The PDK used here is IHP SG13G2 with a modified .lib file: the timing, capacitance and power values were changed, while the .lef, .gds and wire RC files are unchanged. All results below are for the modified .lib, and differ from what the original PDK gives.

--- config.mk ---
export PLATFORM = ihp-sg13g2
export DESIGN_NAME = m_pipe_ctrl_flat
export DESIGN_NICKNAME = d
export VERILOG_FILES = /design/src/rtl/m_pipe_ctrl_if.sv /design/src/rtl/m_pipe_ctrl.sv /design/src/flat_wrapper.sv
export SDC_FILE = /design/constraint.sdc
export NUM_CORES = 1
export LEC_CHECK = 0
export BUFFER_PORTS_ARGS = -buffer_cell sg13g2_buf_4
export CAP_MARGIN = 0
export CORE_MARGIN = 20
export CORE_UTILIZATION = 46
export CTS_CLUSTER_DIAMETER = 150
export DETAILED_ROUTE_END_ITERATION = 8
export LIB_FILES = /design/modified/sg13g2_stdcell_typ_1p20V_25C.lib
export PLACE_DENSITY_LB_ADDON = 0.2
export SLEW_MARGIN = 40
export SYNTH_ARGS = -nofsm -noshare
export SYNTH_HDL_FRONTEND = slang
export SYNTH_SLANG_ARGS = --single-unit
--- constraint.sdc ---
create_clock -name w_clk -period 5.1 [get_ports w_clk]
set_clock_uncertainty 0.05 [all_clocks]
set_input_delay 1.53 -clock w_clk [delete_from_list [all_inputs] [get_ports w_clk]]
set_output_delay 1.53 -clock w_clk [all_outputs]
set_load 0.005 [all_outputs]
--- src/rtl/m_pipe_ctrl_if.sv ---
// m_pipe_ctrl_if -- signal bundle between the pipeline datapath and the
// pipeline controller.
//   master : the datapath. It drives the ID operand fields, the per-stage
//            destination/write/load flags and branch resolution. It receives
//            stall/bubble/flush and the operand forwarding selects.
//   slave  : the controller (m_pipe_ctrl). It has the reverse directions.
interface m_pipe_ctrl_if;
  logic [4:0] w_id_rs;
  logic [4:0] w_id_rt;
  logic       w_id_use_rt;
  logic       w_id_halt;
  logic [4:0] w_idex_rd2;
  logic [4:0] w_exme_rd2;
  logic [4:0] w_mewb_rd2;
  logic       w_idex_w;
  logic       w_exme_w;
  logic       w_mewb_w;
  logic       w_idex_ld;
  logic       w_exme_ld;
  logic       w_ex_taken;
  logic       w_stall;
  logic       w_bubble;
  logic       w_flush;
  logic [1:0] w_fwd_rs;
  logic [1:0] w_fwd_rt;

  modport master (
    output w_id_rs, w_id_rt, w_id_use_rt, w_id_halt,
           w_idex_rd2, w_exme_rd2, w_mewb_rd2,
           w_idex_w, w_exme_w, w_mewb_w,
           w_idex_ld, w_exme_ld, w_ex_taken,
    input  w_stall, w_bubble, w_flush, w_fwd_rs, w_fwd_rt
  );

  modport slave (
    input  w_id_rs, w_id_rt, w_id_use_rt, w_id_halt,
           w_idex_rd2, w_exme_rd2, w_mewb_rd2,
           w_idex_w, w_exme_w, w_mewb_w,
           w_idex_ld, w_exme_ld, w_ex_taken,
    output w_stall, w_bubble, w_flush, w_fwd_rs, w_fwd_rt
  );
endinterface

--- src/rtl/m_pipe_ctrl.sv ---
// m_pipe_ctrl -- hazard, forwarding and halt controller for a 5-stage core.
// It detects load-use hazards and stalls for them. It flushes the IF/ID
// stage on a taken branch and selects the forwarding paths for both ID
// operands. A HALT instruction drains the pipeline for DRAIN_CYC cycles
// before the core parks in HALTED.
// Ports:
//   w_clk   : rising-edge clock
//   w_rst_n : asynchronous active-low reset
//   ctrl    : m_pipe_ctrl_if.slave (stage fields in; stall/bubble/flush/fwd out)
//   r_halt  : core halted (registered)
//   r_cyc   : active-cycle counter, 32 bits, wraps
//   r_stl   : load-use stall counter, STL_W bits, saturating
// DRAIN_CYC must be in the range 1..7 because it is loaded into a 3-bit counter.
module m_pipe_ctrl #(
  parameter int DRAIN_CYC = 3,
  parameter int STL_W     = 16
) (
  input  logic             w_clk,
  input  logic             w_rst_n,
  m_pipe_ctrl_if.slave     ctrl,
  output logic             r_halt,
  output logic [31:0]      r_cyc,
  output logic [STL_W-1:0] r_stl
);

  typedef enum logic [1:0] {RUN, DRAIN, HALTED} state_t;

  state_t     state_reg, state_next;
  logic [2:0] r_dcnt, dcnt_next;
  logic       halt_next;
  logic       stall_c, bubble_c, flush_c;
  logic       hz;

  // A load in a later stage whose destination is a source of ID. Register 0
  // is excluded because writes to it are discarded.
  function automatic logic load_hz(input logic w, input logic ld, input logic [4:0] rd,
                                   input logic [4:0] rs, input logic [4:0] rt,
                                   input logic use_rt);
    return w & ld & (rd != 5'd0) & ((rd == rs) | (use_rt & (rd == rt)));
  endfunction

  // ExMe takes priority because it holds the younger result. A load in ExMe
  // has no data yet and cannot be forwarded from there.
  function automatic logic [1:0] fwd_sel(input logic [4:0] src,
                                         input logic exme_w, input logic exme_ld,
                                         input logic [4:0] exme_rd,
                                         input logic mewb_w, input logic [4:0] mewb_rd);
    if (exme_w && !exme_ld && exme_rd != 5'd0 && exme_rd == src)
      return 2'b01;
    else if (mewb_w && mewb_rd != 5'd0 && mewb_rd == src)
      return 2'b10;
    else
      return 2'b00;
  endfunction

  assign hz = load_hz(ctrl.w_idex_w, ctrl.w_idex_ld, ctrl.w_idex_rd2,
                      ctrl.w_id_rs, ctrl.w_id_rt, ctrl.w_id_use_rt)
            | load_hz(ctrl.w_exme_w, ctrl.w_exme_ld, ctrl.w_exme_rd2,
                      ctrl.w_id_rs, ctrl.w_id_rt, ctrl.w_id_use_rt);

  // Forwarding stays live in every state.
  assign ctrl.w_fwd_rs = fwd_sel(ctrl.w_id_rs, ctrl.w_exme_w, ctrl.w_exme_ld,
                                 ctrl.w_exme_rd2, ctrl.w_mewb_w, ctrl.w_mewb_rd2);
  assign ctrl.w_fwd_rt = ctrl.w_id_use_rt
                       ? fwd_sel(ctrl.w_id_rt, ctrl.w_exme_w, ctrl.w_exme_ld,
                                 ctrl.w_exme_rd2, ctrl.w_mewb_w, ctrl.w_mewb_rd2)
                       : 2'b00;

  // The pipeline controls are forced low while reset is held.
  assign ctrl.w_stall  = stall_c  & w_rst_n;
  assign ctrl.w_bubble = bubble_c & w_rst_n;
  assign ctrl.w_flush  = flush_c  & w_rst_n;

  always_comb begin
    state_next = state_reg;
    dcnt_next  = r_dcnt;
    halt_next  = r_halt;
    stall_c    = 1'b0;
    bubble_c   = 1'b0;
    flush_c    = 1'b0;
    case (state_reg)
      RUN: begin
        // A taken branch squashes everything younger, including a pending
        // hazard and any HALT still sitting in ID.
        if (ctrl.w_ex_taken) begin
          flush_c  = 1'b1;
          bubble_c = 1'b1;
        end else if (hz) begin
          stall_c  = 1'b1;
          bubble_c = 1'b1;
        end else if (ctrl.w_id_halt) begin
          state_next = DRAIN;
          dcnt_next  = 3'(DRAIN_CYC - 1);
        end
      end
      DRAIN: begin
        stall_c  = 1'b1;
        bubble_c = 1'b1;
        if (r_dcnt == 3'd0) begin
          state_next = HALTED;
          halt_next  = 1'b1;
        end else begin
          dcnt_next = r_dcnt - 3'd1;
        end
      end
      HALTED: begin
        stall_c  = 1'b1;
        bubble_c = 1'b1;
      end
      default: state_next = RUN;
    endcase
  end

  always_ff @(posedge w_clk or negedge w_rst_n) begin
    if (!w_rst_n) begin
      state_reg <= RUN;
      r_dcnt    <= 3'd0;
      r_halt    <= 1'b0;
      r_cyc     <= 32'd0;
      r_stl     <= '0;
    end else begin
      state_reg <= state_next;
      r_dcnt    <= dcnt_next;
      r_halt    <= halt_next;
      if (state_reg != HALTED)
        r_cyc <= r_cyc + 32'd1;
      // Only load-use stalls count. DRAIN/HALTED stalls are excluded.
      if (state_reg == RUN && stall_c && !flush_c && r_stl != {STL_W{1'b1}})
        r_stl <= r_stl + {{(STL_W-1){1'b0}}, 1'b1};
    end
  end

endmodule

--- src/flat_wrapper.sv ---
// flat-port wrapper written by rule: the top's interface ports become plain ports
module m_pipe_ctrl_flat 
#(
  parameter int DRAIN_CYC = 3,
  parameter int STL_W     = 16
)
  (w_clk, w_rst_n, r_halt, r_cyc, r_stl, ctrl_w_id_rs, ctrl_w_id_rt, ctrl_w_id_use_rt, ctrl_w_id_halt, ctrl_w_idex_rd2, ctrl_w_exme_rd2, ctrl_w_mewb_rd2, ctrl_w_idex_w, ctrl_w_exme_w, ctrl_w_mewb_w, ctrl_w_idex_ld, ctrl_w_exme_ld, ctrl_w_ex_taken, ctrl_w_stall, ctrl_w_bubble, ctrl_w_flush, ctrl_w_fwd_rs, ctrl_w_fwd_rt);
  m_pipe_ctrl_if ctrl_i ();
  input  logic w_clk;
  input  logic w_rst_n;
  output logic r_halt;
  output logic [31:0] r_cyc;
  output logic [STL_W-1:0] r_stl;
  input wire logic [$bits(ctrl_i.w_id_rs)-1:0] ctrl_w_id_rs;
  input wire logic [$bits(ctrl_i.w_id_rt)-1:0] ctrl_w_id_rt;
  input wire logic [$bits(ctrl_i.w_id_use_rt)-1:0] ctrl_w_id_use_rt;
  input wire logic [$bits(ctrl_i.w_id_halt)-1:0] ctrl_w_id_halt;
  input wire logic [$bits(ctrl_i.w_idex_rd2)-1:0] ctrl_w_idex_rd2;
  input wire logic [$bits(ctrl_i.w_exme_rd2)-1:0] ctrl_w_exme_rd2;
  input wire logic [$bits(ctrl_i.w_mewb_rd2)-1:0] ctrl_w_mewb_rd2;
  input wire logic [$bits(ctrl_i.w_idex_w)-1:0] ctrl_w_idex_w;
  input wire logic [$bits(ctrl_i.w_exme_w)-1:0] ctrl_w_exme_w;
  input wire logic [$bits(ctrl_i.w_mewb_w)-1:0] ctrl_w_mewb_w;
  input wire logic [$bits(ctrl_i.w_idex_ld)-1:0] ctrl_w_idex_ld;
  input wire logic [$bits(ctrl_i.w_exme_ld)-1:0] ctrl_w_exme_ld;
  input wire logic [$bits(ctrl_i.w_ex_taken)-1:0] ctrl_w_ex_taken;
  output wire logic [$bits(ctrl_i.w_stall)-1:0] ctrl_w_stall;
  output wire logic [$bits(ctrl_i.w_bubble)-1:0] ctrl_w_bubble;
  output wire logic [$bits(ctrl_i.w_flush)-1:0] ctrl_w_flush;
  output wire logic [$bits(ctrl_i.w_fwd_rs)-1:0] ctrl_w_fwd_rs;
  output wire logic [$bits(ctrl_i.w_fwd_rt)-1:0] ctrl_w_fwd_rt;
  assign ctrl_i.w_id_rs = ctrl_w_id_rs;
  assign ctrl_i.w_id_rt = ctrl_w_id_rt;
  assign ctrl_i.w_id_use_rt = ctrl_w_id_use_rt;
  assign ctrl_i.w_id_halt = ctrl_w_id_halt;
  assign ctrl_i.w_idex_rd2 = ctrl_w_idex_rd2;
  assign ctrl_i.w_exme_rd2 = ctrl_w_exme_rd2;
  assign ctrl_i.w_mewb_rd2 = ctrl_w_mewb_rd2;
  assign ctrl_i.w_idex_w = ctrl_w_idex_w;
  assign ctrl_i.w_exme_w = ctrl_w_exme_w;
  assign ctrl_i.w_mewb_w = ctrl_w_mewb_w;
  assign ctrl_i.w_idex_ld = ctrl_w_idex_ld;
  assign ctrl_i.w_exme_ld = ctrl_w_exme_ld;
  assign ctrl_i.w_ex_taken = ctrl_w_ex_taken;
  assign ctrl_w_stall = ctrl_i.w_stall;
  assign ctrl_w_bubble = ctrl_i.w_bubble;
  assign ctrl_w_flush = ctrl_i.w_flush;
  assign ctrl_w_fwd_rs = ctrl_i.w_fwd_rs;
  assign ctrl_w_fwd_rt = ctrl_i.w_fwd_rt;
  m_pipe_ctrl #(.DRAIN_CYC(DRAIN_CYC), .STL_W(STL_W)) u_core (.w_clk(w_clk), .w_rst_n(w_rst_n), .ctrl(ctrl_i), .r_halt(r_halt), .r_cyc(r_cyc), .r_stl(r_stl));
endmodule
--- ihp-sg13g2_excerpts/config.mk ---
# From ihp-sg13g2/config.mk (excerpt)
# The design's config.mk overrides what is set with ?=.
export DONT_USE_CELLS += \
sg13g2_lgcp_1 \
sg13g2_sighold \
sg13g2_slgcp_1 \
sg13g2_dfrbp_2
export CORE_MARGIN ?= 17.5
export PLACE_DENSITY ?= 0.65
export MIN_ROUTING_LAYER    ?= Metal2
export MAX_ROUTING_LAYER    ?= Metal5
--- ihp-sg13g2_excerpts/tech.lef ---
# From ihp-sg13g2/lef/sg13g2_tech.lef (excerpt)
LAYER Metal2
  TYPE ROUTING ;
  DIRECTION VERTICAL ;
  PITCH 0.48 ;
  WIDTH 0.20 ;
END Metal2
LAYER Metal3
  TYPE ROUTING ;
  DIRECTION HORIZONTAL ;
  PITCH 0.42 ;
  WIDTH 0.20 ;
END Metal3
LAYER Metal4
  TYPE ROUTING ;
  DIRECTION VERTICAL ;
  PITCH 0.48 ;
  WIDTH 0.20 ;
END Metal4
LAYER Metal5
  TYPE ROUTING ;
  DIRECTION HORIZONTAL ;
  PITCH 0.42 ;
  WIDTH 0.20 ;
END Metal5
# From ihp-sg13g2/lef/sg13g2_stdcell.lef (excerpt)
SITE CoreSite
  CLASS CORE ;
  SIZE 0.48 BY 3.78 ;
END CoreSite
--- ihp-sg13g2_excerpts/setRC.tcl ---
# From ihp-sg13g2/setRC.tcl (excerpt)
# Resistance in kohm and capacitance in pF, per um of wire. Final timing uses extracted values instead.
set_layer_rc -layer Metal2 -resistance 2.53519E-03 -capacitance 1.69121E-04
set_layer_rc -layer Metal3 -resistance 1.54329E-03 -capacitance 1.82832E-04
set_layer_rc -layer Metal4 -resistance 6.31424E-04 -capacitance 1.66454E-04
set_layer_rc -layer Metal5 -resistance 6.84051E-04 -capacitance 8.57431E-05
set_wire_rc -signal -resistance 2.07259E-03 -capacitance 1.73072E-04
set_wire_rc -clock -resistance 2.48603E-03 -capacitance 1.44812E-04
--- ihp-sg13g2_excerpts/modified/cells.lib ---
/* modified .lib: these are not the original PDK's values */
/* An excerpt, not the whole library; the values are the modified ones that the flow read. Cells:
   for some kinds of gate, the type with the most total area after synthesis of run 1. Some cells of
   the worst setup path after layout of run 1 are included. Some of that path's arcs have their
   delay table, with only the index points near the path's slews and loads. Of an arc's conditions,
   only those that set its delay on the path are kept. Further tables are examples, with their first
   few index points only. Other cells, attributes and tables are omitted. */
/* /design/modified/sg13g2_stdcell_typ_1p20V_25C.lib (modified) */
library (sg13g2_stdcell_typ_1p20V_25C) {
  delay_model : table_lookup;
  capacitive_load_unit (1,pf);
  leakage_power_unit : "1pW";
  time_unit : "1ns";
  voltage_unit : "1V";
  input_threshold_pct_fall : 50;
  input_threshold_pct_rise : 50;
  nom_voltage : 1.2;
  output_threshold_pct_fall : 50;
  output_threshold_pct_rise : 50;
  slew_lower_threshold_pct_fall : 20;
  slew_lower_threshold_pct_rise : 20;
  slew_upper_threshold_pct_fall : 80;
  slew_upper_threshold_pct_rise : 80;
  power_lut_template (POWER_7x7ds1) {
    variable_1 : input_transition_time;
    variable_2 : total_output_net_capacitance;
  }
  lu_table_template (TIMING_DELAY_7x7ds1) {
    variable_1 : input_net_transition;
    variable_2 : total_output_net_capacitance;
  }
  power_lut_template (passive_POWER_7x1ds1) {
    variable_1 : input_transition_time;
  }
  cell (sg13g2_a21oi_1) {
    area : 9.072;
    cell_leakage_power : 220.941;
    pin (Y) {
      direction : "output";
      function : "!((A1*A2)+B1)";
    }
    pin (A1) {
      direction : "input";
      capacitance : 0.00220016;
      rise_capacitance : 0.00217972;
      fall_capacitance : 0.0022206;
    }
    pin (A2) {
      direction : "input";
      capacitance : 0.00222613;
      rise_capacitance : 0.00225995;
      fall_capacitance : 0.00219231;
    }
    pin (B1) {
      direction : "input";
      capacitance : 0.00210115;
      rise_capacitance : 0.00215262;
      fall_capacitance : 0.00204969;
    }
  }
  cell (sg13g2_a22oi_1) {
    area : 10.8486;
    pin (Y) {
      direction : "output";
      function : "!((A1*A2)+(B1*B2))";
      timing () {
        related_pin : "A1";
        timing_sense : negative_unate;
        timing_type : combinational;
        when : "(A2 * B1)";
        cell_fall (TIMING_DELAY_7x7ds1) {
          index_1 ("0.174, 0.3294");
          index_2 ("0.001, 0.0234");
          values ( \
            "0.089714, 0.203781", \
            "0.116403, 0.2593" \
          );
        }
      }
    }
    pin (A1) {
      direction : "input";
      capacitance : 0.00226564;
      rise_capacitance : 0.00224882;
      fall_capacitance : 0.00228245;
    }
    pin (A2) {
      direction : "input";
      capacitance : 0.00225985;
      rise_capacitance : 0.00229735;
      fall_capacitance : 0.00222236;
    }
    pin (B1) {
      direction : "input";
      capacitance : 0.00221765;
      rise_capacitance : 0.00231779;
      fall_capacitance : 0.00211751;
    }
    pin (B2) {
      direction : "input";
      capacitance : 0.00220123;
      rise_capacitance : 0.00224752;
      fall_capacitance : 0.00215496;
    }
  }
  cell (sg13g2_and4_1) {
    area : 14.5152;
    cell_leakage_power : 240.016;
    pin (X) {
      direction : "output";
      function : "(A*B*C*D)";
      timing () {
        related_pin : "A";
        timing_sense : positive_unate;
        timing_type : combinational;
        cell_rise (TIMING_DELAY_7x7ds1) {
          index_1 ("0.0186, 0.0966, 0.174");
          index_2 ("0.001, 0.0234, 0.039");
          values ( \
            "0.13085, 0.226147, 0.278551", \
            "0.165439, 0.261525, 0.313835", \
            "0.193689, 0.290829, 0.343488" \
          );
        }
      }
    }
    pin (A) {
      direction : "input";
      capacitance : 0.00168254;
      rise_capacitance : 0.00167304;
      fall_capacitance : 0.00169203;
    }
    pin (B) {
      direction : "input";
      capacitance : 0.00177201;
      rise_capacitance : 0.00179648;
      fall_capacitance : 0.00174753;
    }
    pin (C) {
      direction : "input";
      capacitance : 0.00176874;
      rise_capacitance : 0.00179983;
      fall_capacitance : 0.00173766;
    }
    pin (D) {
      direction : "input";
      capacitance : 0.0017744;
      rise_capacitance : 0.00181218;
      fall_capacitance : 0.0017366;
    }
  }
  cell (sg13g2_buf_1) {
    area : 7.2576;
    cell_leakage_power : 124.658;
    pin (X) {
      direction : "output";
      function : "A";
    }
    pin (A) {
      direction : "input";
      capacitance : 0.00162964;
      rise_capacitance : 0.00165077;
      fall_capacitance : 0.00160852;
    }
  }
  cell (sg13g2_buf_4) {
    area : 14.5152;
    pin (X) {
      direction : "output";
      function : "A";
      timing () {
        related_pin : "A";
        timing_sense : positive_unate;
        timing_type : combinational;
        cell_fall (TIMING_DELAY_7x7ds1) {
          index_1 ("0.0186, 0.0966");
          index_2 ("0.001, 0.0936");
          values ( \
            "0.0693135, 0.140577", \
            "0.110828, 0.183211" \
          );
        }
      }
    }
    pin (A) {
      direction : "input";
      capacitance : 0.00266555;
      rise_capacitance : 0.00277862;
      fall_capacitance : 0.00255248;
    }
  }
  cell (sg13g2_dfrbpq_1) {
    area : 48.9888;
    cell_leakage_power : 530.937;
    pin (Q) {
      direction : "output";
      function : "IQ";
      timing () {
        related_pin : "CLK";
        timing_sense : non_unate;
        timing_type : rising_edge;
        cell_rise (TIMING_DELAY_7x7ds1) {
          index_1 ("0.0186, 0.0966");
          index_2 ("0.001, 0.0234, 0.039");
          values ( \
            "0.146933, 0.208263, 0.24898", \
            "0.18225, 0.24412, 0.284946" \
          );
        }
      }
    }
    pin (CLK) {
      direction : "input";
      capacitance : 0.00213265;
      rise_capacitance : 0.0022864;
      fall_capacitance : 0.00195328;
      internal_power () {
        rise_power (passive_POWER_7x1ds1) {
          index_1 ("0.0186, 0.0966");
          values ( \
            "0.0183377, 0.0176964" \
          );
        }
      }
    }
    pin (D) {
      direction : "input";
      capacitance : 0.00109311;
      rise_capacitance : 0.00108534;
      fall_capacitance : 0.00110088;
    }
    pin (RESET_B) {
      direction : "input";
      capacitance : 0.00391673;
      rise_capacitance : 0.00392437;
      fall_capacitance : 0.00391035;
    }
    ff (IQ,IQN) {
      clear : "RESET_B'";
      clocked_on : "CLK";
      next_state : "D";
    }
  }
  cell (sg13g2_inv_1) {
    area : 5.4432;
    cell_leakage_power : 129.157;
    pin (Y) {
      direction : "output";
      function : "!(A)";
      timing () {
        related_pin : "A";
        timing_sense : negative_unate;
        timing_type : combinational;
        cell_rise (TIMING_DELAY_7x7ds1) {
          index_1 ("0.0186, 0.0966");
          index_2 ("0.001, 0.0234, 0.039");
          values ( \
            "0.0273511, 0.112913, 0.170422", \
            "0.0529784, 0.169414, 0.229215" \
          );
        }
      }
    }
    pin (A) {
      direction : "input";
      capacitance : 0.00283878;
      rise_capacitance : 0.00289001;
      fall_capacitance : 0.00278755;
    }
  }
  cell (sg13g2_mux2_1) {
    area : 18.144;
    cell_leakage_power : 369.509;
    pin (X) {
      direction : "output";
      function : "(!S*A0)+(S*A1)";
      timing () {
        related_pin : "A0";
        timing_sense : positive_unate;
        timing_type : combinational;
        cell_rise (TIMING_DELAY_7x7ds1) {
          index_1 ("0.0186, 0.0966");
          index_2 ("0.001, 0.0234");
          values ( \
            "0.0886492, 0.167891", \
            "0.128499, 0.208114" \
          );
        }
      }
    }
    pin (A0) {
      direction : "input";
      capacitance : 0.00214102;
      rise_capacitance : 0.00217372;
      fall_capacitance : 0.00210832;
    }
    pin (A1) {
      direction : "input";
      capacitance : 0.00222115;
      rise_capacitance : 0.00225371;
      fall_capacitance : 0.00218859;
    }
    pin (S) {
      direction : "input";
      capacitance : 0.00388874;
      rise_capacitance : 0.00392437;
      fall_capacitance : 0.0038531;
    }
  }
  cell (sg13g2_nand2_1) {
    area : 7.2576;
    cell_leakage_power : 83.683;
    pin (Y) {
      direction : "output";
      function : "!(A*B)";
      timing () {
        related_pin : "A";
        timing_sense : negative_unate;
        timing_type : combinational;
        cell_rise (TIMING_DELAY_7x7ds1) {
          index_1 ("0.0186, 0.0966");
          index_2 ("0.001, 0.0234, 0.039");
          values ( \
            "0.0195375, 0.0746999, 0.111883", \
            "0.0375868, 0.111381, 0.14989" \
          );
        }
      }
      internal_power () {
        related_pin : "B";
        rise_power (POWER_7x7ds1) {
          index_1 ("0.0186, 0.0966, 0.174");
          index_2 ("0.001, 0.0234, 0.039");
          values ( \
            "0.00230178, 0.00247588, 0.00244675", \
            "0.00212177, 0.00231524, 0.00232138", \
            "0.00225905, 0.00224248, 0.00228626" \
          );
        }
      }
    }
    pin (A) {
      direction : "input";
      capacitance : 0.00282821;
      rise_capacitance : 0.00286909;
      fall_capacitance : 0.00278734;
    }
    pin (B) {
      direction : "input";
      capacitance : 0.00291856;
      rise_capacitance : 0.00303411;
      fall_capacitance : 0.002803;
    }
  }
  cell (sg13g2_nor2_1) {
    area : 7.2576;
    cell_leakage_power : 163.359;
    pin (Y) {
      direction : "output";
      function : "!(A+B)";
      timing () {
        related_pin : "A";
        timing_sense : negative_unate;
        timing_type : combinational;
        cell_rise (TIMING_DELAY_7x7ds1) {
          index_1 ("0.0966, 0.174");
          index_2 ("0.001, 0.0234");
          values ( \
            "0.0872621, 0.271373", \
            "0.104362, 0.307491" \
          );
        }
      }
      timing () {
        related_pin : "B";
        timing_sense : negative_unate;
        timing_type : combinational;
        cell_rise (TIMING_DELAY_7x7ds1) {
          index_1 ("0.0186, 0.0966, 0.174");
          index_2 ("0.001, 0.0234, 0.039");
          values ( \
            "0.0471401, 0.223286, 0.343109", \
            "0.0775633, 0.27024, 0.390197", \
            "0.0939967, 0.314477, 0.436146" \
          );
        }
      }
    }
    pin (A) {
      direction : "input";
      capacitance : 0.00231092;
      rise_capacitance : 0.00228926;
      fall_capacitance : 0.00233258;
    }
    pin (B) {
      direction : "input";
      capacitance : 0.00221849;
      rise_capacitance : 0.00227451;
      fall_capacitance : 0.00216246;
    }
  }
  cell (sg13g2_o21ai_1) {
    area : 9.072;
    cell_leakage_power : 183.628;
    pin (Y) {
      direction : "output";
      function : "!((A1+A2)*B1)";
      timing () {
        related_pin : "A1";
        timing_sense : negative_unate;
        timing_type : combinational;
        cell_rise (TIMING_DELAY_7x7ds1) {
          index_1 ("0.0186, 0.0966, 0.174");
          index_2 ("0.001, 0.0234");
          values ( \
            "0.0808782, 0.270589", \
            "0.115371, 0.309799", \
            "0.1378, 0.343356" \
          );
        }
      }
    }
    pin (A1) {
      direction : "input";
      capacitance : 0.00320297;
      rise_capacitance : 0.00329097;
      fall_capacitance : 0.00311497;
    }
    pin (A2) {
      direction : "input";
      capacitance : 0.00317357;
      rise_capacitance : 0.00335116;
      fall_capacitance : 0.00299598;
    }
    pin (B1) {
      direction : "input";
      capacitance : 0.00304915;
      rise_capacitance : 0.00313464;
      fall_capacitance : 0.00296366;
    }
  }
  cell (sg13g2_or4_1) {
    area : 14.5152;
    cell_leakage_power : 244.495;
    pin (X) {
      direction : "output";
      function : "(A+B+C+D)";
      timing () {
        related_pin : "A";
        timing_sense : positive_unate;
        timing_type : combinational;
        cell_rise (TIMING_DELAY_7x7ds1) {
          index_1 ("0.0186, 0.0966, 0.174");
          index_2 ("0.001, 0.0234");
          values ( \
            "0.0803845, 0.163257", \
            "0.13165, 0.21434", \
            "0.167075, 0.251235" \
          );
        }
      }
    }
    pin (A) {
      direction : "input";
      capacitance : 0.00261373;
      rise_capacitance : 0.00262703;
      fall_capacitance : 0.00260043;
    }
    pin (B) {
      direction : "input";
      capacitance : 0.00252212;
      rise_capacitance : 0.00255757;
      fall_capacitance : 0.00248668;
    }
    pin (C) {
      direction : "input";
      capacitance : 0.00248903;
      rise_capacitance : 0.00254052;
      fall_capacitance : 0.00243755;
    }
    pin (D) {
      direction : "input";
      capacitance : 0.00240611;
      rise_capacitance : 0.00251144;
      fall_capacitance : 0.00230079;
    }
  }
  cell (sg13g2_xor2_1) {
    area : 14.5152;
    cell_leakage_power : 349.304;
    pin (X) {
      direction : "output";
      function : "(A^B)";
      timing () {
        related_pin : "A";
        timing_sense : positive_unate;
        timing_type : combinational;
        when : "!B";
        cell_fall (TIMING_DELAY_7x7ds1) {
          index_1 ("0.0186, 0.0966");
          index_2 ("0.001, 0.0234, 0.039");
          values ( \
            "0.0946695, 0.161125, 0.199372", \
            "0.125909, 0.193459, 0.231897" \
          );
        }
      }
      internal_power () {
        related_pin : "B";
        rise_power (POWER_7x7ds1) {
          index_1 ("0.0186, 0.0966, 0.174");
          index_2 ("0.001, 0.0234");
          values ( \
            "0.011726, 0.0110351", \
            "0.0105761, 0.0104845", \
            "0.0103192, 0.0103542" \
          );
        }
      }
    }
    pin (A) {
      direction : "input";
      capacitance : 0.00402169;
      rise_capacitance : 0.00406955;
      fall_capacitance : 0.00397382;
    }
    pin (B) {
      direction : "input";
      capacitance : 0.00359493;
      rise_capacitance : 0.00365174;
      fall_capacitance : 0.00353812;
    }
  }
}
(results with the modified .lib)
# [Word level (Yosys, flattened, before mapping)]
# Cells that the tools add are included.
[totals] regBits=54 output_inout_bits=56 inputBits=35 word_cells=82
[op_classes] n_addsub=3 n_eq_ne=15 n_reduce_logical=22 n_mux=22 n_bitwise=15
[ops] operator="$add 32x1->32 const B" count=1
[ops] operator="$eq 5x5->1" count=6
[ops] operator="$mux 2" count=9
[ops] operator="$add 16x1->16 const B" count=1
[ops] operator="$ne 16x16->1 const B" count=1
[ops] operator="$reduce_bool 5->1" count=3
[ops] operator="$mux 3" count=4
[ops] operator="$and 1x1->1" count=11
[ops] operator="$logic_and 1x1->1" count=10
[ops] operator="$ne 2x2->1 const B" count=5
[ops] operator="$reduce_and 5->1" count=2
[ops] operator="$pmux 2 s3" count=1
[ops] operator="$pmux 3 s2" count=1
[ops] operator="$mux 1" count=5
[ops] operator="$pmux 1 s2" count=2
[ops] operator="$logic_not 3->1" count=1
[ops] operator="$or 1x1->1" count=3
[ops] operator="$sub 3x1->3 const B" count=1
[ops] operator="$eq 2x1->1 const B" count=1
[ops] operator="$eq 2x2->1 const B" count=1
[ops] operator="$logic_not 1->1" count=2
[ops] operator="$logic_not 2->1" count=1
[ops] operator="$ne 2x1->1 const B" count=1
[ops] operator="$reduce_and 2->1" count=1
[ops] operator="3 further kinds" count=3

# [Logic depth before layout (Yosys ltp)]
# Gate-level depths: netlist of run 1.
[logic_depth] depth_word=11 mapped_depth=7 ltp_nobuf=6

# [Least setup slack after synthesis of run 1]
# OpenSTA, ideal clock, no wires.
[synth_timing] kind="input to output" startpoint="input ctrl_w_exme_rd2[4]" endpoint="output ctrl_w_bubble" arrival_ns=2.307 path_slack_ns=1.213 path_stages=6 t_required_ns=3.520 n_path_buf=0 cell_sequence="xor2_1 > nor3_1 > a22oi_1 > nor2_1 > nor3_1 > nor2_1"
[synth_between] elab_chain_len=9 word_cells_on_any_way=12 cone_classes="eq/ne (2); mux (3); bitwise (6); reduce/logical (1)"
[synth_lines] item="start: declaration" line="flat_wrapper.sv:19" text="input wire logic [$bits(ctrl_i.w_exme_rd2)-1:0] ctrl_w_exme_rd2;"
[synth_lines] item="$eq 5x5->1" line="m_pipe_ctrl.sv:39" text="return w & ld & (rd != 5'd0) & ((rd == rs) | (use_rt & (rd == rt)));"
[synth_lines] item="$and 1x1->1" line="m_pipe_ctrl.sv:39"
[synth_lines] item="$or 1x1->1" line="m_pipe_ctrl.sv:39"
[synth_lines] item="$and 1x1->1 (*)" line="m_pipe_ctrl.sv:39"
[synth_lines] item="$or 1x1->1 (*)" line="m_pipe_ctrl.sv:58" text="| load_hz(ctrl.w_exme_w, ctrl.w_exme_ld, ctrl.w_exme_rd2,"
[synth_lines] item="$mux 1 (*)" line="m_pipe_ctrl.sv:88" text="end else if (hz) begin"
[synth_lines] item="$mux 1 (*)" line="m_pipe_ctrl.sv:85" text="if (ctrl.w_ex_taken) begin"
[synth_lines] item="$pmux 1 s2 (*)" line="m_pipe_ctrl.sv:81" text="case (state_reg)"
[synth_lines] item="$and 1x1->1 (*)" line="m_pipe_ctrl.sv:71" text="assign ctrl.w_bubble = bubble_c & w_rst_n;"
[synth_lines] item="end: declaration" line="flat_wrapper.sv:28" text="output wire logic [$bits(ctrl_i.w_bubble)-1:0] ctrl_w_bubble;"
# Every way passes the cells marked *; elsewhere a longest branch is shown, timed or not.

# [Worst setup path after layout of run 1]
[layout_timing] startpoint="input ctrl_w_exme_rd2[1]" endpoint="output ctrl_w_bubble"
# Same word-level chain as after synthesis.

# [The excerpt's cells in the synthesized netlist of run 1]
[synth_cells_by_type] cell="dfrbpq_1" count=54 total_area_um2=2645.4
[synth_cells_by_type] cell="xor2_1" count=48 total_area_um2=696.7
[synth_cells_by_type] cell="nand2_1" count=23 total_area_um2=166.9
[synth_cells_by_type] cell="a21oi_1" count=18 total_area_um2=163.3
[synth_cells_by_type] cell="nor2_1" count=18 total_area_um2=130.6
[synth_cells_by_type] cell="o21ai_1" count=8 total_area_um2=72.6
[synth_cells_by_type] cell="or4_1" count=5 total_area_um2=72.6
[synth_cells_by_type] cell="and4_1" count=4 total_area_um2=58.1
[synth_cells_by_type] cell="inv_1" count=8 total_area_um2=43.5
[synth_cells_by_type] cell="mux2_1" count=2 total_area_um2=36.3
[synth_cells_by_type] cell="buf_1" count=3 total_area_um2=21.8
[synth_cells_by_type] cell="a22oi_1" count=2 total_area_um2=21.7
[synth_cells_by_type] cell="other types (15)" count=101 total_area_um2=1159.4
[synth_cells_by_type] cell="total" count=294 total_area_um2=5288.9

# [Cell delays on the worst setup path of the routed design of run 1]
# Extracted parasitics: loads include the wires, and delays are computed at the effective capacitance, not at the whole load.
[layout_path_start] kind="input to output" input_arrival_ns=1.5300
[layout_arcs] cell="buf_4" pins="A->X" edges="fall->fall" input_wire_delay_ns=0.0000 input_slew_ns=0.0001 fanout=3 load_cap_pF=0.0169 cell_delay_ns=0.0716
[layout_arcs] cell="xor2_1" pins="A->X" edges="fall->fall" input_wire_delay_ns=0.0001 input_slew_ns=0.0294 fanout=1 load_cap_pF=0.0045 cell_delay_ns=0.1094
[layout_arcs] cell="nor3_1" pins="B->Y" edges="fall->rise" input_wire_delay_ns=0.0000 input_slew_ns=0.0523 fanout=2 load_cap_pF=0.0072 cell_delay_ns=0.1836
[layout_arcs] cell="a22oi_1" pins="A1->Y" edges="rise->fall" input_wire_delay_ns=0.0001 input_slew_ns=0.1752 fanout=2 load_cap_pF=0.0098 cell_delay_ns=0.1350
[layout_arcs] cell="nor2_1" pins="A->Y" edges="fall->rise" input_wire_delay_ns=0.0001 input_slew_ns=0.0992 fanout=6 load_cap_pF=0.0230 cell_delay_ns=0.2692
[layout_arcs] cell="nor3_1" pins="A->Y" edges="rise->fall" input_wire_delay_ns=0.0002 input_slew_ns=0.2714 fanout=1 load_cap_pF=0.0026 cell_delay_ns=0.1338
[layout_arcs] cell="nor2_1" pins="B->Y" edges="fall->rise" input_wire_delay_ns=0.0000 input_slew_ns=0.0907 fanout=1 load_cap_pF=0.0032 cell_delay_ns=0.0942
[layout_arcs] cell="buf_4" pins="A->X" edges="rise->rise" input_wire_delay_ns=0.0000 input_slew_ns=0.0788 fanout=1 load_cap_pF=0.0128 cell_delay_ns=0.1252
[layout_capture] arrival_ns=2.6526 t_required_ns=3.5200 path_slack_ns=0.8674

(results with the modified .lib)
==> flow_summary_export.csv, run 1 <==
group,metric,value,unit
outcome,status,"complete, no violations",
synth,synthDistinctLibCells,27,
synth,yosys_warnings,1,
setup_path,cp-start-kind,"input port",
routing,route.metal3.wl,4420,microns
clock_network,cts.sinks,54,
timing,setup_viol,0,
synth,syn_area_per_cell,18.0,sq um
floorplanning,start_util,0.484,
pwr,pwr_density_cell,165,nW/um^2
routing,drt-total-wl,10400,microns
timing,worstMarginPinSlew,0.327,ns
grt,grt_pass1_wl,16400,microns
synth,synth-seq-cells,54,
final_layout,drive_gt1_frac,0.257,
timing,rsz0062_at_grt,"false",
synth,synth.top_cell.area_share,0.500,
clock_network,ctsHoldBuffers,0,
routing,dr_total_vias,2331,
routing,dr.pass1.iters,4,
grt,antenna_found_initial,0,
setup_path,crit_fanout,6,
grt,grt_pass1_vias,2485,
final_layout,multi_input_area,2570,sq um
final_layout,num-fill-cells,581,
clock_network,post_cts_resized,0,
flow_run,max_cap_viol_count,0,
setup_path,required,3.52,ns
floorplanning,die_w,147,microns
timing,slew_headroom,0.869,
routing,antenna_left,0,
timing,whs,0.207,ns
pwr,ir_drop,1.66,mV
final_layout,area_growth,28.3,%
routing,vias_per_cell,5.81,
floorplanning,dieArea,21700,sq um
clock_network,cts_buffer_depth,2,
placed_design,gp_congestion,0.552,
routing,routedWlPerCell,25.9,microns
setup_path,endpoint_kind,"output pin",
clock_network,cts_made_buffers,9,
grt,gr-usage-all-layers,0.0675,
timing,drv_fanout,0,
floorplanning,io_pins,91,
routing,drtIter0Drc,116,
setup_path,reg2reg_depth,6,
final_layout,seqCellArea,2650,sq um
grt,grt.overflow.total,0,
timing,period_needed,4.23,ns
synth,ys_seq_area_frac,0.500,
setup_path,r2r_end,"u_core.r_cyc[30]$_DFFE_PN0P_",
synth,yosysTopAreaCell,"dfrbpq_1",
setup_path,cp.arrival,2.65,ns
setup_path,critical_path_class,"in -> out",
placed_design,dp_hpwl,8580,microns
synth,syn-cell-area,5290,sq um
final_layout,regMostFlops,"u_core.r_cyc",
clock_network,htreeDepth,3,
floorplanning,core,10900,sq um
timing,fmax,236,MHz
routing,drc,0,
worst_hold_path,min_path_type,"reg -> reg",
setup_path,reg2reg_from,"u_core.r_cyc[2]$_DFFE_PN0P_",
final_layout,diodes,0,
routing,metal4_length,77,microns
final_layout,nets,436,
clock_network,cts.clk_slew.worst_paths,0.04,ns
placed_design,port_buffers,90,
synth,synth_top_cells_by_area,"dfrbpq_1, xor2_1, xnor2_1",
floorplanning,nWellTaps,0,
clock_network,insertion_delay,0.24,ns
worst_hold_path,min_path_cells,1,
clock_network,cts_root_buf,"buf_4",
timing,setup_tns,0,ns
final_layout,top_regs,"u_core.r_cyc (32), u_core.r_stl (16), u_core.r_dcnt (3)",
synth,synthesis.nets,329,
pwr,p_leak,359,nW
routing,metal2_length,5880,microns
synth,synthCells,294,
clock_network,cts_tree,"built",
final_layout,largest_register_ffs,32,
timing,period_share,0.830,
timing,report.final.slew_viol_count,0,
worst_hold_path,hold_end,"u_core.r_halt$_DFFE_PN0P_",
floorplanning,die_h,147,microns
setup_path,r2r_slack,3.36,ns
timing,hold_violations,0,
grt,grt_max_degree,9,
clock_network,cts_setup_buffers,0,
worst_hold_path,min_from,"u_core.r_halt$_DFFE_PN0P_",
floorplanning,num_rows,27,
[through the flow]
| step | power [mW] | worst slack (ns) | instances | instance area [sq um] | util |
|---|---|---|---|---|---|
| finish | 1.12 | 0.867 | 401 | 6790 | 0.621 |
| global placement | 0.995 | 0.918 | 390 | 6640 | 0.608 |
| CTS | 1.13 | 0.872 | 401 | 6790 | 0.621 |
| floorplan | 0.969 | 1.21 | 294 | 5290 | - |
| global route | 1.14 | 0.716 | 401 | 6790 | 0.621 |
| detailed placement | 0.996 | 0.879 | 390 | 6640 | 0.608 |
[cell usage in the layout (no fill, tap or decap)]
cell type and n:
buf_4 99, dfrbpq_1 54, xor2_1 48, xnor2_1 28, nand2_1 23, nor2_1 18
a21oi_1 18, nand3_1 16, nand4_1 15, nor3_1 11, buf_1 10, inv_1 8
o21ai_1 8, nor4_1 6, nand2b_1 6, and2_1 6, or4_1 5, and3_1 4
and4_1 4, a22oi_1 2, or2_1 2, mux2_1 2, nor4_2 2, buf_2 2
nand3b_1 1, a221oi_1 1, nor2b_1 1, or3_1 1
[kinds of logic after synthesis]
kind of cell,share of synthesized area
AND/OR/NAND/NOR,0.219
flip-flops,0.500
AO/OA/AOI/OAI,0.0514
buffers and inverters,0.0141
multiplexers,0.00686
XOR/XNOR,0.209
[where the power goes]
part           total, mW  internal [mW]  switching [mW]
sequential         0.935          0.935               0
combinational     0.0479         0.0293          0.0185
clock              0.139         0.0671          0.0716
total               1.12           1.03          0.0901
[per-layer routing]
| metal | global-route usage | part of all wire | vias up |
|---|---|---|---|
| Metal1 | - | - | 1279 |
| Metal2 | 0.174 | 0.57 | 1029 |
| Metal3 | 0.104 | 0.43 | 23 |
| Metal4 | 0 | 0.0074 | 0 |
| Metal5 | 0 | 0 | - |
[synthesized netlist by cell type]
| library cell | instances |
|---|---|
| o21ai_1 | 8 |
| buf_1 | 3 |
| a22oi_1 | 2 |
| a221oi_1 | 1 |
| nand3b_1 | 1 |
| xnor2_1 | 28 |
| nand4_1 | 15 |
| nand2b_1 | 6 |
| and2_1 | 6 |
| inv_1 | 8 |
| nor2b_1 | 1 |
| nor4_2 | 2 |
| nand3_1 | 16 |
| or3_1 | 1 |
| a21oi_1 | 18 |
| dfrbpq_1 | 54 |
| mux2_1 | 2 |
| nor4_1 | 6 |
| and4_1 | 4 |
| or2_1 | 2 |
| nand2_1 | 23 |
| xor2_1 | 48 |
| or4_1 | 5 |
| buf_2 | 1 |
| nor3_1 | 11 |
| nor2_1 | 18 |
| and3_1 | 4 |
[critical path, cell delays in order]
cell     delay, ns
buf_4         0.07
xor2_1        0.11
nor3_1        0.18
a22oi_1       0.13
nor2_1        0.27
nor3_1        0.13
nor2_1        0.09
buf_4         0.13
[final cells by class]
cell class	count	share of cell area
flip-flops and latches	54	0.390
repair buffers	100	0.203
multi-input cells	228	0.379
inverters	8	0.00642
clock buffers	11	0.0219
[how the worst max path moves through the flow]
stage,start,to,slack [ns]
5_1_grt,ctrl_w_exme_rd2[1],ctrl_w_bubble,0.72
3_5_place_dp,ctrl_w_exme_rd2[1],ctrl_w_bubble,0.88
4_1_cts,ctrl_w_exme_rd2[1],ctrl_w_bubble,0.87
2_1_floorplan,ctrl_w_exme_rd2[4],ctrl_w_bubble,1.21
6_report,ctrl_w_exme_rd2[1],ctrl_w_bubble,0.87
3_3_place_gp,ctrl_w_id_rt[2],ctrl_w_bubble,0.92
(Power assumes the default switching activity.)
==> run 2: changes to the inputs <==
==> constraint.sdc (replaced) <==
create_clock -name w_clk -period 4.11 [get_ports w_clk]
set_clock_uncertainty 0.05 [all_clocks]
set_input_delay 1.233 -clock w_clk [delete_from_list [all_inputs] [get_ports w_clk]]
set_output_delay 1.233 -clock w_clk [all_outputs]
set_load 0.005 [all_outputs]
(results with the modified .lib)
==> run 2 against run 1 <==
Count of clock-buffer cells in the layout stayed put. Non-clock buffer count unchanged. Final area unchanged. Register-to-register slack worse by 0.97 ns. Core utilization is the same. Total power is 24% higher. Wire length rose by 0.28%. Critical endpoint unchanged. Largest cell class unchanged. Largest power group unchanged. Combinational power grew 24%. Setup slack worse by 0.40 ns.
==> flow_summary_export.csv, run 2 (synthesized netlist as in run 1, its figures left out) <==
group,metric,value,unit
outcome,status,"complete, no violations",
floorplanning,dieArea,21700,sq um
clock_network,htreeDepth,3,
timing,worstMarginPinSlew,0.338,ns
clock_network,cts_buffer_depth,2,
timing,report.final.slew_viol_count,0,
floorplanning,die_h,147,microns
floorplanning,io_pins,91,
flow_run,max_cap_viol_count,0,
grt,antenna_found_initial,0,
worst_hold_path,min_path_cells,1,
final_layout,seqCellArea,2650,sq um
floorplanning,start_util,0.484,
placed_design,port_buffers,90,
setup_path,cpMaxStageDelayCell,"nor2_1",
final_layout,drive_gt1_frac,0.257,
grt,grt_pass1_wl,16500,microns
clock_network,cts_root_buf,"buf_4",
final_layout,area_growth,28.3,%
setup_path,r2r_slack,2.39,ns
final_layout,nets,436,
setup_path,setup.worst_path.end,"ctrl_w_bubble",
timing,rsz0062_at_grt,"false",
setup_path,setup.worst_path.start,"ctrl_w_exme_rd2[4]",
timing,period_share,0.886,
routing,metal4_length,90,microns
setup_path,crit_fanout,6,
setup_path,max_stage_delay,0.26,ns
clock_network,cts.sinks,54,
timing,period_needed,3.64,ns
routing,dr_total_vias,2311,
timing,setup_tns,0,ns
grt,grt_max_degree,9,
timing,drv_fanout,0,
final_layout,regMostFlops,"u_core.r_cyc",
routing,antenna_left,0,
setup_path,endpoint_kind,"output pin",
final_layout,top_regs,"u_core.r_cyc (32), u_core.r_stl (16), u_core.r_dcnt (3)",
clock_network,cts_setup_buffers,0,
setup_path,critical_path_class,"in -> out",
setup_path,cp.arrival,2.36,ns
final_layout,largest_register_ffs,32,
floorplanning,core,10900,sq um
worst_hold_path,min_path_type,"reg -> reg",
final_layout,num-fill-cells,581,
setup_path,crit_buf_inv,2,
setup_path,r2r_end,"u_core.r_stl[7]$_DFFE_PN0P_",
clock_network,cts_tree,"built",
timing,fmax,275,MHz
clock_network,cts_made_buffers,9,
pwr,ir_drop,2.25,mV
routing,routedWlPerCell,26.0,microns
final_layout,mostFrequentLayoutCell,"buf_4",
routing,dr.pass1.iters,4,
pwr,pwr_density_cell,205,nW/um^2
setup_path,critPathTopFamily,"simple AND/OR/NAND/NOR gates",
floorplanning,nWellTaps,0,
setup_path,reg2reg_depth,7,
routing,drtIter0Drc,116,
timing,hold_violations,0,
grt,grt.overflow.total,0,
pwr,p_leak,358,nW
floorplanning,num_rows,27,
setup_path,reg2reg_from,"u_core.r_stl[0]$_DFFE_PN0P_",
floorplanning,die_w,147,microns
setup_path,cp-start-kind,"input port",
clock_network,post_cts_resized,0,
setup_path,required,2.83,ns
grt,grt_pass1_vias,2465,
placed_design,dp_hpwl,8560,microns
clock_network,insertion_delay,0.24,ns
placed_design,gp_congestion,0.552,
timing,whs,0.208,ns
setup_path,crit_cells,8,
clock_network,cts.clk_slew.worst_paths,0.05,ns
routing,route.metal3.wl,4520,microns
final_layout,multi_input_area,2570,sq um
setup_path,crit_chain,"buf_4, xor2_1, nor3_1, a22oi_1, nor2_1, nor3_1, nor2_1, buf_4",
routing,drt-total-wl,10400,microns
routing,drc,0,
final_layout,diodes,0,
timing,slew_headroom,0.865,
routing,vias_per_cell,5.76,
timing,setup_viol,0,
routing,metal2_length,5800,microns
grt,gr-usage-all-layers,0.0678,
final_layout,final_cell_mix,"buf_4, dfrbpq_1, xor2_1",
clock_network,ctsHoldBuffers,0,
[run 2: cell counts in the layout (fill, tap and decap cells not counted)]
No cell type changed its count.
[run 2: layer usage]
metal   up-vias  GRT usage  share of wire
Metal1     1277          -              -
Metal2     1019      0.172           0.56
Metal3       15      0.107           0.43
Metal4        0          0         0.0086
Metal5        -          0              0
[run 2: worst min-delay path by stage]
| stage | startpoint | endpoint | slack (ns) |
|---|---|---|---|
| after global routing | u_core.r_halt$_DFFE_PN0P_ | u_core.r_halt$_DFFE_PN0P_ | 0.23 |
| after floorplan | u_core.state_reg[1]$_DFFE_PN0P_ | u_core.state_reg[0]$_DFFE_PN0P_ | 0.20 |
| after CTS | u_core.r_halt$_DFFE_PN0P_ | u_core.r_halt$_DFFE_PN0P_ | 0.21 |
| after global placement | u_core.r_halt$_DFFE_PN0P_ | u_core.r_halt$_DFFE_PN0P_ | 0.20 |
| after detailed placement | u_core.r_halt$_DFFE_PN0P_ | u_core.r_halt$_DFFE_PN0P_ | 0.20 |
| final | u_core.r_halt$_DFFE_PN0P_ | u_core.r_halt$_DFFE_PN0P_ | 0.21 |
[run 2: layout make-up]
| type | count | area share |
|---|---|---|
| repair buffers | 100 | 0.203 |
| inverters | 8 | 0.00642 |
| multi-input cells | 228 | 0.379 |
| flip-flops and latches | 54 | 0.390 |
| clock buffers | 11 | 0.0219 |
[run 2: stage by stage]
step / power, mW / util / std cells / instance area, sq um / worst slack [ns]
3_3_place_gp: 1.23 / 0.608 / 390 / 6640 / 0.522
3_5_place_dp: 1.24 / 0.608 / 390 / 6640 / 0.492
4_1_cts: 1.40 / 0.621 / 401 / 6790 / 0.486
2_1_floorplan: 1.20 / - / 294 / 5290 / 0.817
6_report: 1.39 / 0.621 / 401 / 6790 / 0.469
5_1_grt: 1.42 / 0.621 / 401 / 6790 / 0.319
[run 2: report_power, final]
group	switching, mW	internal [mW]
registers	0	1.16
logic	0.0228	0.0363
clock network	0.0895	0.0833
==> run 3: changes to the inputs <==
==> constraint.sdc (replaced) <==
create_clock -name w_clk -period 3.4 [get_ports w_clk]
set_clock_uncertainty 0.05 [all_clocks]
set_input_delay 1.02 -clock w_clk [delete_from_list [all_inputs] [get_ports w_clk]]
set_output_delay 1.02 -clock w_clk [all_outputs]
set_load 0.005 [all_outputs]
(results with the modified .lib)
==> run 3 against run 2 <==
Combinational power increased by 22%. Wire length increased by 0.29%. Register-to-register slack got worse by 0.69 ns. Count of clock-buffer cells in the layout unchanged. Worst hold slack improved by 0.0032 ns. Cell count increased by 0.25%. Die area unchanged. Critical path depth unchanged.
==> flow_summary_export.csv, run 3 (synthesized netlist as in run 1, its figures left out) <==
group,metric,value,unit
outcome,status,"complete, no violations",
setup_path,cp.arrival,2.17,ns
clock_network,cts_setup_buffers,0,
clock_network,cts_made_buffers,9,
setup_path,crit_buf_inv,2,
floorplanning,die_w,147,microns
floorplanning,io_pins,91,
grt,grt.overflow.total,0,
placed_design,dp_hpwl,8760,microns
clock_network,htreeDepth,3,
final_layout,mostFrequentLayoutCell,"buf_4",
timing,setup_tns,0,ns
placed_design,gp_congestion,0.550,
timing,hold_violations,0,
timing,drv_fanout,0,
setup_path,critPathTopFamily,"simple AND/OR/NAND/NOR gates",
final_layout,top_regs,"u_core.r_cyc (32), u_core.r_stl (16), u_core.r_dcnt (3)",
placed_design,dpl_cell_area,6640,sq um
timing,period_needed,3.24,ns
routing,routedWlPerCell,26.0,microns
grt,busiest_layer,"Metal2",
final_layout,drive_gt1_frac,0.256,
routing,dr_total_vias,2285,
setup_path,required,2.33,ns
clock_network,cts_root_buf,"buf_4",
clock_network,cts_buffer_depth,2,
routing,drc,0,
floorplanning,dieArea,21700,sq um
setup_path,crit_chain,"buf_4, xor2_1, nor3_1, a22oi_1, nor2_1, nor3_1, nor2_1, buf_4",
setup_path,critical_path_class,"in -> out",
timing,report.final.slew_viol_count,0,
clock_network,cts_tree,"built",
setup_path,max_stage_delay,0.28,ns
routing,drt-total-wl,10400,microns
grt,grt_pass1_wl,16600,microns
routing,antenna_left,0,
placed_design,port_buffers,90,
setup_path,cpMaxStageDelayCell,"nor2_1",
timing,whs,0.212,ns
clock_network,ctsHoldBuffers,0,
setup_path,reg2reg_from,"u_core.r_cyc[3]$_DFFE_PN0P_",
final_layout,largest_register_ffs,32,
floorplanning,die_h,147,microns
routing,drtIter0Drc,72,
setup_path,endpoint_kind,"output pin",
floorplanning,core,10900,sq um
timing,period_share,0.954,
final_layout,final_cell_mix,"buf_4, dfrbpq_1, xor2_1",
timing,worstMarginPinSlew,0.352,ns
final_layout,final_area,6790,sq um
grt,grt_max_degree,9,
pwr,ir_drop,3.79,mV
grt,metal3_usage,0.106,
setup_path,cp-start-kind,"input port",
floorplanning,num_rows,27,
final_layout,area_growth,28.4,%
routing,dr.pass1.iters,4,
timing,slew_headroom,0.859,
floorplanning,nWellTaps,0,
setup_path,crit_fanout,6,
grt,globalRoutemetal2Util,0.175,
worst_hold_path,min_from,"u_core.r_halt$_DFFE_PN0P_",
worst_hold_path,min_path_type,"reg -> reg",
flow_run,max_cap_viol_count,0,
clock_network,cts.clk_slew.worst_paths,0.05,ns
clock_network,insertion_delay,0.24,ns
clock_network,post_cts_resized,0,
final_layout,diodes,0,
floorplanning,start_util,0.484,
setup_path,setup.worst_path.start,"ctrl_w_exme_rd2[4]",
grt,grt_pass1_vias,2457,
timing,rsz0062_at_grt,"false",
clock_network,cts.sinks,54,
timing,fmax,308,MHz
grt,antenna_found_initial,0,
grt,gr-usage-all-layers,0.0681,
final_layout,regMostFlops,"u_core.r_cyc",
pwr,p_leak,362,nW
grt,metal4_usage,0,
routing,vias_per_cell,5.68,
timing,setup_viol,0,
final_layout,nets,437,
pwr,pwr_density_cell,248,nW/um^2
## run 3: cell types whose count changed in the layout (fill, tap and decap cells not counted)
cell,delta
buf_1,+1
## run 3: power by group
part	internal (mW)	switching [mW]
Combinational	0.0441	0.0282
Sequential	1.40	0
Clock	0.101	0.108
Total	1.55	0.136
## run 3: area by class of cell
type	count	area [sq um]
inverter	8	43.5
multi-input combinational	228	2570
clock buffer	11	149
timing repair buffer	101	1390
fill	569	4130
sequential	54	2650
## run 3: final timing paths
| check | endpoint | slack (ns) | depth (start not counted) |
|---|---|---|---|
| worst max register to register | u_core.r_cyc[30]$_DFFE_PN0P_ | 1.70 | 6 |
| min in group asynchronous | u_core.r_cyc[31]$_DFFE_PN0P_ | 0.94 | 1 |
| max in group asynchronous | u_core.r_dcnt[1]$_DFFE_PN0P_ | 1.65 | 4 |
| worst min register to register | u_core.r_halt$_DFFE_PN0P_ | 0.21 | 1 |
| worst min-delay path | u_core.r_halt$_DFFE_PN0P_ | 0.21 | 1 |
| worst max-delay path | ctrl_w_bubble | 0.16 | 8 |
## run 3: routing by layer
| layer | up-vias | wire length [microns] | share of wire |
|---|---|---|---|
| Metal5 | - | 0 | 0 |
| Metal4 | 0 | 46 | 0.0044 |
| Metal3 | 9 | 4500 | 0.43 |
| Metal2 | 1000 | 5890 | 0.56 |
| Metal1 | 1276 | - | - |
## run 3: worst reg2reg max path, stage delays in order, from the launching register on
cell and delay, ns:
dfrbpq_1 0.21, and4_1 0.20, and4_1 0.27, nand4_1 0.23, nor4_2 0.38, nand4_1 0.15, xnor2_1 0.11
## run 3: metrics by stage
stage	cells	util	power, mW	worst slack (ns)
2_1_floorplan	294	-	1.45	0.533
3_3_place_gp	391	0.608	1.49	0.232
3_5_place_dp	391	0.608	1.49	0.178
4_1_cts	402	0.622	1.69	0.170
5_1_grt	402	0.622	1.72	0.0127
6_report	402	0.622	1.68	0.158
